`src/rtl/obstacle_scheduler_if.sv`:
```
// Mode/tick inputs and packed per-slot obstacle coordinate buses of obstacle_scheduler.
interface obstacle_scheduler_if #(
  parameter int unsigned N_OBS = 10
) ();
  logic                  frame_tick;
  logic [1:0]            gamemode;
  logic [N_OBS-1:0][9:0] obstacle_x_game_left;
  logic [N_OBS-1:0][9:0] obstacle_x_game_right;
  logic [N_OBS-1:0][8:0] obstacle_y_game_up;
  logic [N_OBS-1:0][8:0] obstacle_y_game_down;
  logic [N_OBS-1:0]      obstacle_active;
  logic [15:0]           score;

  modport master (
    output frame_tick, gamemode,
    input  obstacle_x_game_left, obstacle_x_game_right,
    input  obstacle_y_game_up, obstacle_y_game_down,
    input  obstacle_active, score
  );

  modport slave (
    input  frame_tick, gamemode,
    output obstacle_x_game_left, obstacle_x_game_right,
    output obstacle_y_game_up, obstacle_y_game_down,
    output obstacle_active, score
  );
endinterface

```
`src/rtl/obstacle_scheduler.sv`:
```
// Obstacle slot table: spawns at the right edge, scrolls left per frame tick,
// retires off the left edge and counts retirements as score; sequenced by gamemode.
module obstacle_scheduler #(
  parameter int unsigned N_OBS     = 10,
  parameter int unsigned SCREEN_W  = 640,
  parameter int unsigned OBS_W     = 40,
  parameter int unsigned OBS_H     = 120,
  parameter int unsigned SPEED     = 2,
  parameter int unsigned SPAWN_GAP = 160,
  parameter int unsigned Y_BASE    = 40,
  parameter logic [15:0] LFSR_SEED = 16'hACE1
) (
  input  logic                 clk,
  input  logic                 rst,
  obstacle_scheduler_if.slave  bus
);
  localparam int unsigned   CW        = $clog2(SPAWN_GAP + SPEED) + 1;
  localparam logic [1:0]    MODE_MENU = 2'b00;
  localparam logic [1:0]    MODE_PLAY = 2'b01;
  localparam logic [15:0]   LFSR_TAPS = 16'hB400;
  localparam logic [9:0]    X_SPAWN_L = 10'(SCREEN_W);
  localparam logic [9:0]    X_SPAWN_R = 10'(SCREEN_W + OBS_W);
  localparam logic [9:0]    X_STEP    = 10'(SPEED);
  localparam logic [8:0]    Y_OFF     = 9'(Y_BASE);
  localparam logic [8:0]    Y_SPAN    = 9'(OBS_H);
  localparam logic [CW-1:0] DIST_GAP  = CW'(SPAWN_GAP);
  localparam logic [CW-1:0] DIST_STEP = CW'(SPEED);

  logic [N_OBS-1:0][9:0] r_left, r_right, w_left_nx, w_right_nx;
  logic [N_OBS-1:0][8:0] r_up, r_down, w_up_nx, w_down_nx;
  logic [N_OBS-1:0]      r_active, w_active_nx;
  logic [15:0]           r_score, w_score_nx, w_retire_cnt;
  logic [CW-1:0]         r_dist, w_dist_nx, w_dist_add, w_dist_sat;
  logic [15:0]           r_lfsr, w_lfsr_nx, w_lfsr_step;
  logic [N_OBS-1:0]      w_free, w_spawn_oh;
  logic                  w_spawn;
  logic [8:0]            w_spawn_up, w_spawn_down;

  // Lowest free slot isolated as a one-hot mask from the start-of-tick state.
  assign w_free       = ~r_active;
  assign w_spawn_oh   = w_free & (~w_free + N_OBS'(1));
  assign w_dist_add   = r_dist + DIST_STEP;
  assign w_dist_sat   = (w_dist_add >= DIST_GAP) ? DIST_GAP : w_dist_add;
  assign w_spawn      = (w_dist_sat >= DIST_GAP) && (|w_free);
  assign w_lfsr_step  = r_lfsr[0] ? ((r_lfsr >> 1) ^ LFSR_TAPS) : (r_lfsr >> 1);
  assign w_spawn_up   = Y_OFF + 9'(r_lfsr[7:0]);
  assign w_spawn_down = w_spawn_up + Y_SPAN;

  always_comb begin
    w_left_nx    = r_left;
    w_right_nx   = r_right;
    w_up_nx      = r_up;
    w_down_nx    = r_down;
    w_active_nx  = r_active;
    w_score_nx   = r_score;
    w_dist_nx    = r_dist;
    w_lfsr_nx    = r_lfsr;
    w_retire_cnt = '0;
    case (bus.gamemode)
      MODE_MENU: begin
        w_left_nx   = '0;
        w_right_nx  = '0;
        w_up_nx     = '0;
        w_down_nx   = '0;
        w_active_nx = '0;
        w_score_nx  = '0;
        w_dist_nx   = DIST_GAP;
      end
      MODE_PLAY: begin
        if (bus.frame_tick) begin
          for (int i = 0; i < int'(N_OBS); i++) begin
            if (r_active[i]) begin
              if (r_left[i] < X_STEP) begin
                w_left_nx[i]   = '0;
                w_right_nx[i]  = '0;
                w_up_nx[i]     = '0;
                w_down_nx[i]   = '0;
                w_active_nx[i] = 1'b0;
                w_retire_cnt   = w_retire_cnt + 16'd1;
              end else begin
                w_left_nx[i]  = r_left[i] - X_STEP;
                w_right_nx[i] = r_right[i] - X_STEP;
              end
            end
          end
          w_score_nx = r_score + w_retire_cnt;
          w_dist_nx  = w_dist_sat;
          // A deferred spawn leaves the counter saturated at the gap.
          if (w_spawn) begin
            for (int i = 0; i < int'(N_OBS); i++) begin
              if (w_spawn_oh[i]) begin
                w_left_nx[i]   = X_SPAWN_L;
                w_right_nx[i]  = X_SPAWN_R;
                w_up_nx[i]     = w_spawn_up;
                w_down_nx[i]   = w_spawn_down;
                w_active_nx[i] = 1'b1;
              end
            end
            w_dist_nx = '0;
            w_lfsr_nx = w_lfsr_step;
          end
        end
      end
      default: ;
    endcase
  end

  always_ff @(posedge clk or posedge rst) begin
    if (rst) begin
      r_left   <= '0;
      r_right  <= '0;
      r_up     <= '0;
      r_down   <= '0;
      r_active <= '0;
      r_score  <= '0;
      r_dist   <= '0;
      r_lfsr   <= LFSR_SEED;
    end else begin
      r_left   <= w_left_nx;
      r_right  <= w_right_nx;
      r_up     <= w_up_nx;
      r_down   <= w_down_nx;
      r_active <= w_active_nx;
      r_score  <= w_score_nx;
      r_dist   <= w_dist_nx;
      r_lfsr   <= w_lfsr_nx;
    end
  end

  assign bus.obstacle_x_game_left  = r_left;
  assign bus.obstacle_x_game_right = r_right;
  assign bus.obstacle_y_game_up    = r_up;
  assign bus.obstacle_y_game_down  = r_down;
  assign bus.obstacle_active       = r_active;
  assign bus.score                 = r_score;
endmodule
```
`src/flat_wrapper.sv`:
```
// flat-port wrapper written by rule: the top's interface ports become plain ports
module obstacle_scheduler_flat 
#(
  parameter int unsigned N_OBS     = 10,
  parameter int unsigned SCREEN_W  = 640,
  parameter int unsigned OBS_W     = 40,
  parameter int unsigned OBS_H     = 120,
  parameter int unsigned SPEED     = 2,
  parameter int unsigned SPAWN_GAP = 160,
  parameter int unsigned Y_BASE    = 40,
  parameter logic [15:0] LFSR_SEED = 16'hACE1
)
  (clk, rst, bus_frame_tick, bus_gamemode, bus_obstacle_x_game_left, bus_obstacle_x_game_right, bus_obstacle_y_game_up, bus_obstacle_y_game_down, bus_obstacle_active, bus_score);
  obstacle_scheduler_if #(.N_OBS(N_OBS)) bus_i ();
  input  logic clk;
  input  logic rst;
  input wire logic [$bits(bus_i.frame_tick)-1:0] bus_frame_tick;
  input wire logic [$bits(bus_i.gamemode)-1:0] bus_gamemode;
  output wire logic [$bits(bus_i.obstacle_x_game_left)-1:0] bus_obstacle_x_game_left;
  output wire logic [$bits(bus_i.obstacle_x_game_right)-1:0] bus_obstacle_x_game_right;
  output wire logic [$bits(bus_i.obstacle_y_game_up)-1:0] bus_obstacle_y_game_up;
  output wire logic [$bits(bus_i.obstacle_y_game_down)-1:0] bus_obstacle_y_game_down;
  output wire logic [$bits(bus_i.obstacle_active)-1:0] bus_obstacle_active;
  output wire logic [$bits(bus_i.score)-1:0] bus_score;
  assign bus_i.frame_tick = bus_frame_tick;
  assign bus_i.gamemode = bus_gamemode;
  assign bus_obstacle_x_game_left = bus_i.obstacle_x_game_left;
  assign bus_obstacle_x_game_right = bus_i.obstacle_x_game_right;
  assign bus_obstacle_y_game_up = bus_i.obstacle_y_game_up;
  assign bus_obstacle_y_game_down = bus_i.obstacle_y_game_down;
  assign bus_obstacle_active = bus_i.obstacle_active;
  assign bus_score = bus_i.score;
  obstacle_scheduler #(.N_OBS(N_OBS), .SCREEN_W(SCREEN_W), .OBS_W(OBS_W), .OBS_H(OBS_H), .SPEED(SPEED), .SPAWN_GAP(SPAWN_GAP), .Y_BASE(Y_BASE), .LFSR_SEED(LFSR_SEED)) u_core (.clk(clk), .rst(rst), .bus(bus_i));
endmodule
```
`config.mk`:
```
export PLATFORM = ihp-sg13g2
export DESIGN_NAME = obstacle_scheduler_flat
export DESIGN_NICKNAME = d
export VERILOG_FILES = /design/src/rtl/obstacle_scheduler_if.sv /design/src/rtl/obstacle_scheduler.sv /design/src/flat_wrapper.sv
export SDC_FILE = /design/constraint.sdc
export NUM_CORES = 1
export LEC_CHECK = 0
export BUFFER_PORTS_ARGS = -buffer_cell sg13g2_buf_2
export CELL_PAD_IN_SITES_DETAIL_PLACEMENT = 0
export CELL_PAD_IN_SITES_GLOBAL_PLACEMENT = 1
export CORE_UTILIZATION = 45
export DETAILED_ROUTE_END_ITERATION = 10
export PLACE_DENSITY = 0.93
export SYNTH_ARGS = -nofsm -noshare
export SYNTH_HDL_FRONTEND = slang
export SYNTH_SLANG_ARGS = --single-unit
```
`constraint.sdc`:
```
create_clock -name clk -period 11.2 [get_ports clk]
set_input_delay 1.68 -clock clk [delete_from_list [all_inputs] [get_ports clk]]
set_output_delay 1.68 -clock clk [all_outputs]
set_load 0.02 [all_outputs]
```
== After elaboration in Yosys (flattened, before gate mapping) ==
Index checks and enable logic that the tools add are counted.
Word-level totals
  bits in registers: 431
  input bits: 5
  output and inout port bits: 406
Cells by class
  $add $sub $neg: 34
  order comparisons: 12
  equality and inequality tests: 2
  multiplexer cells: 212
  bitwise logic cells: 4
  reduce and logical (&&, ||, !) cells: 6
Operator list (number)
  two-way mux 16 bit: 41
  two-way mux 10 bit: 62
  two-way mux 9 bit: 63
  two-way mux 100 bit: 4
  case mux 100 bit (2 select lines): 2
  two-way mux 90 bit: 4
  case mux 90 bit (2 select lines): 2
  subtractor 10 x 2 -> 10 bit (second input constant): 20
  adder 16 x 1 -> 16 bit (second input constant): 9
  < comparator 10 x 2 -> 1 bit (second input constant): 10
  case mux 16 bit (2 select lines): 1
  two-way mux 1 bit: 31
  inverter 10 bit: 2
  case mux 10 bit (2 select lines): 1
  >= comparator 9 x 8 -> 1 bit (second input constant): 2
  case mux 9 bit (2 select lines): 1
  adder 16 bit: 1
  adder 10 x 1 -> 10 bit (second input constant): 1
  bitwise AND 10 bit: 1
  OR reduction 10 bit: 1
  adder 6 x 8 -> 9 bit (first input constant): 1
  adder 9 x 2 -> 9 bit (second input constant): 1
  adder 9 x 7 -> 9 bit (second input constant): 1
  inverter 3 -> 4 bit: 1
  other kinds (7): 7

== Logic depth before layout (Yosys ltp) ==
  depth in word-level cells: 53
  mapped depth: 21

== Worst setup path after synthesis ==
No wires, ideal clock.
  path kind: input-to-reg
  start point: input port bus_frame_tick
  end point: register u_core.r_left, in the netlist u_core.bus.obstacle_x_game_left[39]
  library setup time: 0.119 ns
  arrival: 2.870 ns
  required time: 11.081 ns
  path slack: 8.211 ns
  stages: 10
  buffers on the path: 6
  cell sequence: buf_1 > inv_1 > a21oi_1 > buf_1 > buf_1 > buf_1 > buf_1 > buf_1 > nand2_1 > a21o_1
Between the ends
  cells in the longest elaborated chain, start to end: 2
RTL lines
  start, declared: RTL line flat_wrapper.sv:17  | input wire logic [$bits(bus_i.frame_tick)-1:0] bus_frame_tick;
  inequality test 2 bit (no line)
  AND reduction 2 bit (no line)
  end signal, assigned: RTL line obstacle_scheduler.sv:119  | r_left <= w_left_nx;
  end, declared: RTL line obstacle_scheduler.sv:29  | logic [N_OBS-1:0][9:0] r_left, r_right, w_left_nx, w_right_nx;
No other way between the ends.
A chain may end at the register's enable or synchronous reset.

== Worst setup path after layout ==
  start point: register u_core.r_active[4], in the netlist u_core.bus.obstacle_active[4]
  end point: register u_core.r_score[7], in the netlist u_core.bus.score[7]
Between the ends
  cells in the longest elaborated chain, start to end: 31
RTL lines
  start, declared: RTL line obstacle_scheduler.sv:31  | logic [N_OBS-1:0] r_active, w_active_nx;
  start signal, assigned: RTL line obstacle_scheduler.sv:123  | r_active <= w_active_nx;
  two-way mux 16 bit (*): RTL line obstacle_scheduler.sv:72  | if (r_active[i]) begin
  two-way mux 16 bit (*): RTL line obstacle_scheduler.sv:70  | if (bus.frame_tick) begin
  two-way mux 16 bit (*): RTL line obstacle_scheduler.sv:59  | case (bus.gamemode)
  adder 16 x 1 -> 16 bit: RTL line obstacle_scheduler.sv:79  | w_retire_cnt = w_retire_cnt + 16'd1;
  two-way mux 16 bit: RTL line obstacle_scheduler.sv:73  | if (r_left[i] < X_STEP) begin
  two-way mux 16 bit (*): RTL line obstacle_scheduler.sv:72
  two-way mux 16 bit (*): RTL line obstacle_scheduler.sv:70
  two-way mux 16 bit (*): RTL line obstacle_scheduler.sv:59
  [15 not listed]
  adder 16 x 1 -> 16 bit: RTL line obstacle_scheduler.sv:79
  two-way mux 16 bit: RTL line obstacle_scheduler.sv:73
  two-way mux 16 bit (*): RTL line obstacle_scheduler.sv:72
  two-way mux 16 bit (*): RTL line obstacle_scheduler.sv:70
  two-way mux 16 bit (*): RTL line obstacle_scheduler.sv:59
  adder 16 bit (*): RTL line obstacle_scheduler.sv:86  | w_score_nx = r_score + w_retire_cnt;
  two-way mux 16 bit (*): RTL line obstacle_scheduler.sv:70
  case mux 16 bit (2 select lines) (*): RTL line obstacle_scheduler.sv:59
  end signal, assigned: RTL line obstacle_scheduler.sv:124  | r_score <= w_score_nx;
  end, declared: RTL line obstacle_scheduler.sv:32  | logic [15:0] r_score, w_score_nx, w_retire_cnt;
Every way passes the cells marked *; elsewhere a longest branch is shown, timed or not. The select of a mux whose other input is x is not followed.

==> results by group <==
Clocking
  • CTS Buf Count: 63
  • Clk sinks: 429
  • H-tree lvl count: 3
  • CTS clock-pin slew for the worst setup and hold paths: 0.03 ns
  • Clk Latency, worst-skew pair: 0.29 ns
  • Max clock buf depth: 3
  • CTS root buf: buf_16
  • Post-cts resize count: 0
  • Post-CTS Setup Bufs: 0
  • Cts hold-fix bufs: 0
  • CTS tree: built

Logic synthesis
  • Most frequent cell after synthesis: dfrbpq_1
  • Cell variety after synth: 36
  • Syn avg cell area: 16.57 sq um
  • Yosys reg bits: 429
  • Top post-synthesis cells by area: dfrbpq_1 56%, o21ai_1 7.4%, nand2_1 4.7%, nor2_1 4.1%, buf_1 3.9%
  • Sequential share of the synthesized area: 55.78%
  • Post-synthesis cell area: 37680 sq um
  • Syn Inst Count: 2274
  • Synth top cells by count: 429 x dfrbpq_1, 307 x o21ai_1, 242 x nand2_1
  • Top-area cell type share of the netlist area: 55.78%
  • Yosys warning count: 1
  • Mapped Nets: 2279
  • Area leader, netlist: dfrbpq_1
  • Top_reg_cell synth: dfrbpq_1

Floorplan
  • Die extent in x: 324.4 um
  • Tapcell Cnt: 0
  • Die area: 105200 sq um
  • IO Pins: 411
  • Row Count: 76
  • Core ar.: 83010 sq um
  • Initial Util: 45.39%
  • Die H: 324.4 um

Min path
  • Worst hold path type: reg -> reg

STA
  • TNS Setup: 0 ns
  • Worst slew pin tran: 0.8883 ns
  • Final period util: 34.33%
  • Max Fclk: 260.1 MHz
  • Rel. slew slack: 64.57%
  • Slew Viols, Final: 0
  • Setup Skew: 0.01370 ns
  • Minimum clock period: 3.845 ns
  • Endpoints failing setup: 0
  • Hold slack: 0.2710 ns
  • Final hold vios: 0
  • RSZ-0062 raised after global routing: false
  • Pins over their fanout limit: 0

Pwr
  • Peak supply drop: 0.005359 V
  • Pwr dens: 88.05 nW/um^2
  • Power Total: 3876 uW
  • Leak pwr: 2.721 uW

Drt
  • Via Count: 18230
  • Detailed Route WL: 98.32 mm
  • DR WL/cell: 36.13 um
  • DRC viols: 0
  • Initial DRC Count: 1226
  • Via/cell ratio: 6.701
  • Routed Antenna Nets: 0
  • Pre-antenna DRT Iters: 8

Place
  • Final Wtd Congestion: 0.5845
  • Dpl cells: 2655
  • Port-buffer cells: 410
  • Post-DP HPWL: 78.66 mm

GRT
  • Global-route wire length before repair: 144.2 mm
  • Tot GR Track Use: 11.77%
  • Pin count of the biggest net entering global routing: 9
  • Initial antenna violation count: 0
  • GR Overflow Total: 0
  • Vias in the first global route: 18170

Layout
  • Finished Layout Cells: 2721
  • Layout cell share with drive strength beyond 1: 18.01%
  • Layout area overhead: 16.83%
  • Antenna Cells: 0
  • # nets final: 2725

Critical path
  • CP endpoint kind: register
  • Worst EP required: 11.37 ns
  • Max stage delay on crit path: 0.74 ns
  • Kind of critical path: reg -> reg
  • Critical Path Start Type: register
  • Max FO, Critical Path: 8
  • Data arrival, critical path: 4.01 ns
  • Crit-path cells: nand2b_1, nor4_1, nand3_1, nand3_1, nor3_1, nor4_2, mux2_1, a21oi_1, nor4_1, o21ai_1, nand4_1, buf_1, nand4_1, nor3_2, a21o_1
  • Slowest CP cell: nor4_1

Flow run
  • Max Cap Violations: 0

Run status
  • Run status: finished, final reports clean
cells by family after synthesis:
logic type	count (synthesis)	share of synthesized area (%)
buffers and inverters	334	6.290
XOR/XNOR	92	3.545
flip-flops	429	55.78
multiplexers	16	0.7754
AND/OR/NAND/NOR	816	18.19
AO/OA/AOI/OAI	587	15.41
worst paths after layout:
| kind | cells past startpoint | from | endpoint | slack (ns) |
|---|---|---|---|---|
| max | 15 | u_core.bus.obstacle_active[4] | u_core.bus.score[7] | 7.35 |
| min | 1 | u_core.bus.obstacle_x_game_left[90] | u_core.bus.obstacle_x_game_left[90] | 0.27 |
| max reg2reg | 15 | u_core.bus.obstacle_active[4] | u_core.bus.score[7] | 7.35 |
| min reg2reg | 1 | u_core.bus.obstacle_x_game_left[90] | u_core.bus.obstacle_x_game_left[90] | 0.27 |
| max in group asynchronous | 10 | rst | u_core.bus.obstacle_y_game_up[23] | 7.64 |
| min in group asynchronous | 2 | rst | u_core.bus.obstacle_x_game_right[80] | 1.71 |
sequential cells by signal (all words and copies together), names as in the netlist:
register / count
u_core.bus.obstacle_active: 10
u_core.bus.obstacle_x_game_left: 100
u_core.bus.obstacle_x_game_right: 100
u_core.bus.obstacle_y_game_down: 90
u_core.bus.obstacle_y_game_up: 90
u_core.bus.score: 16
u_core.r_dist: 7
u_core.r_lfsr: 16
report_power, final:
part | total [uW] | internal (uW) | switching (uW)
Sequential | 2200 | 2150 | 40.8
Clock | 1300 | 850 | 452
Combinational | 377 | 94.4 | 282
Total | 3880 | 3100 | 775
stage by stage:
stage               cell area (sq um)  utilization [%]  worst slack, ns
floorplan                       37680                -            2.100
global placement                41050            49.44            7.321
detailed placement              41050            49.44            7.264
CTS                             44020            53.03            7.403
global route                    44020            53.03            7.039
finish                          44020            53.03            7.355
per-layer routing:
layer	share of wire, %	vias to the layer above	GRT usage [%]	wire length, um
Metal5	0.11	-	0	112
Metal4	4.3	10	0.5428	4183
Metal3	44	606	18.56	43640
Metal2	51	8759	29.06	50380
Metal1	-	8859	-	-
placed cells by master (no fill, tap or decap), types with 29 or more instances in the layout:
| master | n |
|---|---|
| xnor2_1 | 63 |
| a21oi_1 | 111 |
| buf_2 | 410 |
| nor3_1 | 78 |
| xor2_1 | 29 |
| dfrbpq_1 | 429 |
| a21o_1 | 78 |
| nor2b_1 | 66 |
| buf_16 | 65 |
| nor2_1 | 211 |
| a22oi_1 | 81 |
| nand2_1 | 242 |
| inv_1 | 108 |
| buf_1 | 197 |
| nand3_1 | 50 |
| nand2b_1 | 50 |
| and2_1 | 40 |
| o21ai_1 | 307 |
final cells by class:
| class | count | area (sq um) |
|---|---|---|
| Fill cell | 4556 | 39000 |
| Sequential cell | 429 | 21020 |
| Multi-Input combinational cell | 1511 | 14290 |
| Timing Repair Buffer | 607 | 5149 |
| Clock buffer | 66 | 2972 |
| Inverter | 108 | 587.9 |
critical path, delay by kind of cell, from the launching register on:
kind / cells / cell delay [ns]
multiplexers: 1 / 0.25
flip-flops: 1 / 0.32
AO/OA/AOI/OAI: 3 / 0.40
AND/OR/NAND/NOR: 10 / 2.54
buffers and inverters: 1 / 0.21
No activity file was read; power rests on OpenSTA's default activity.
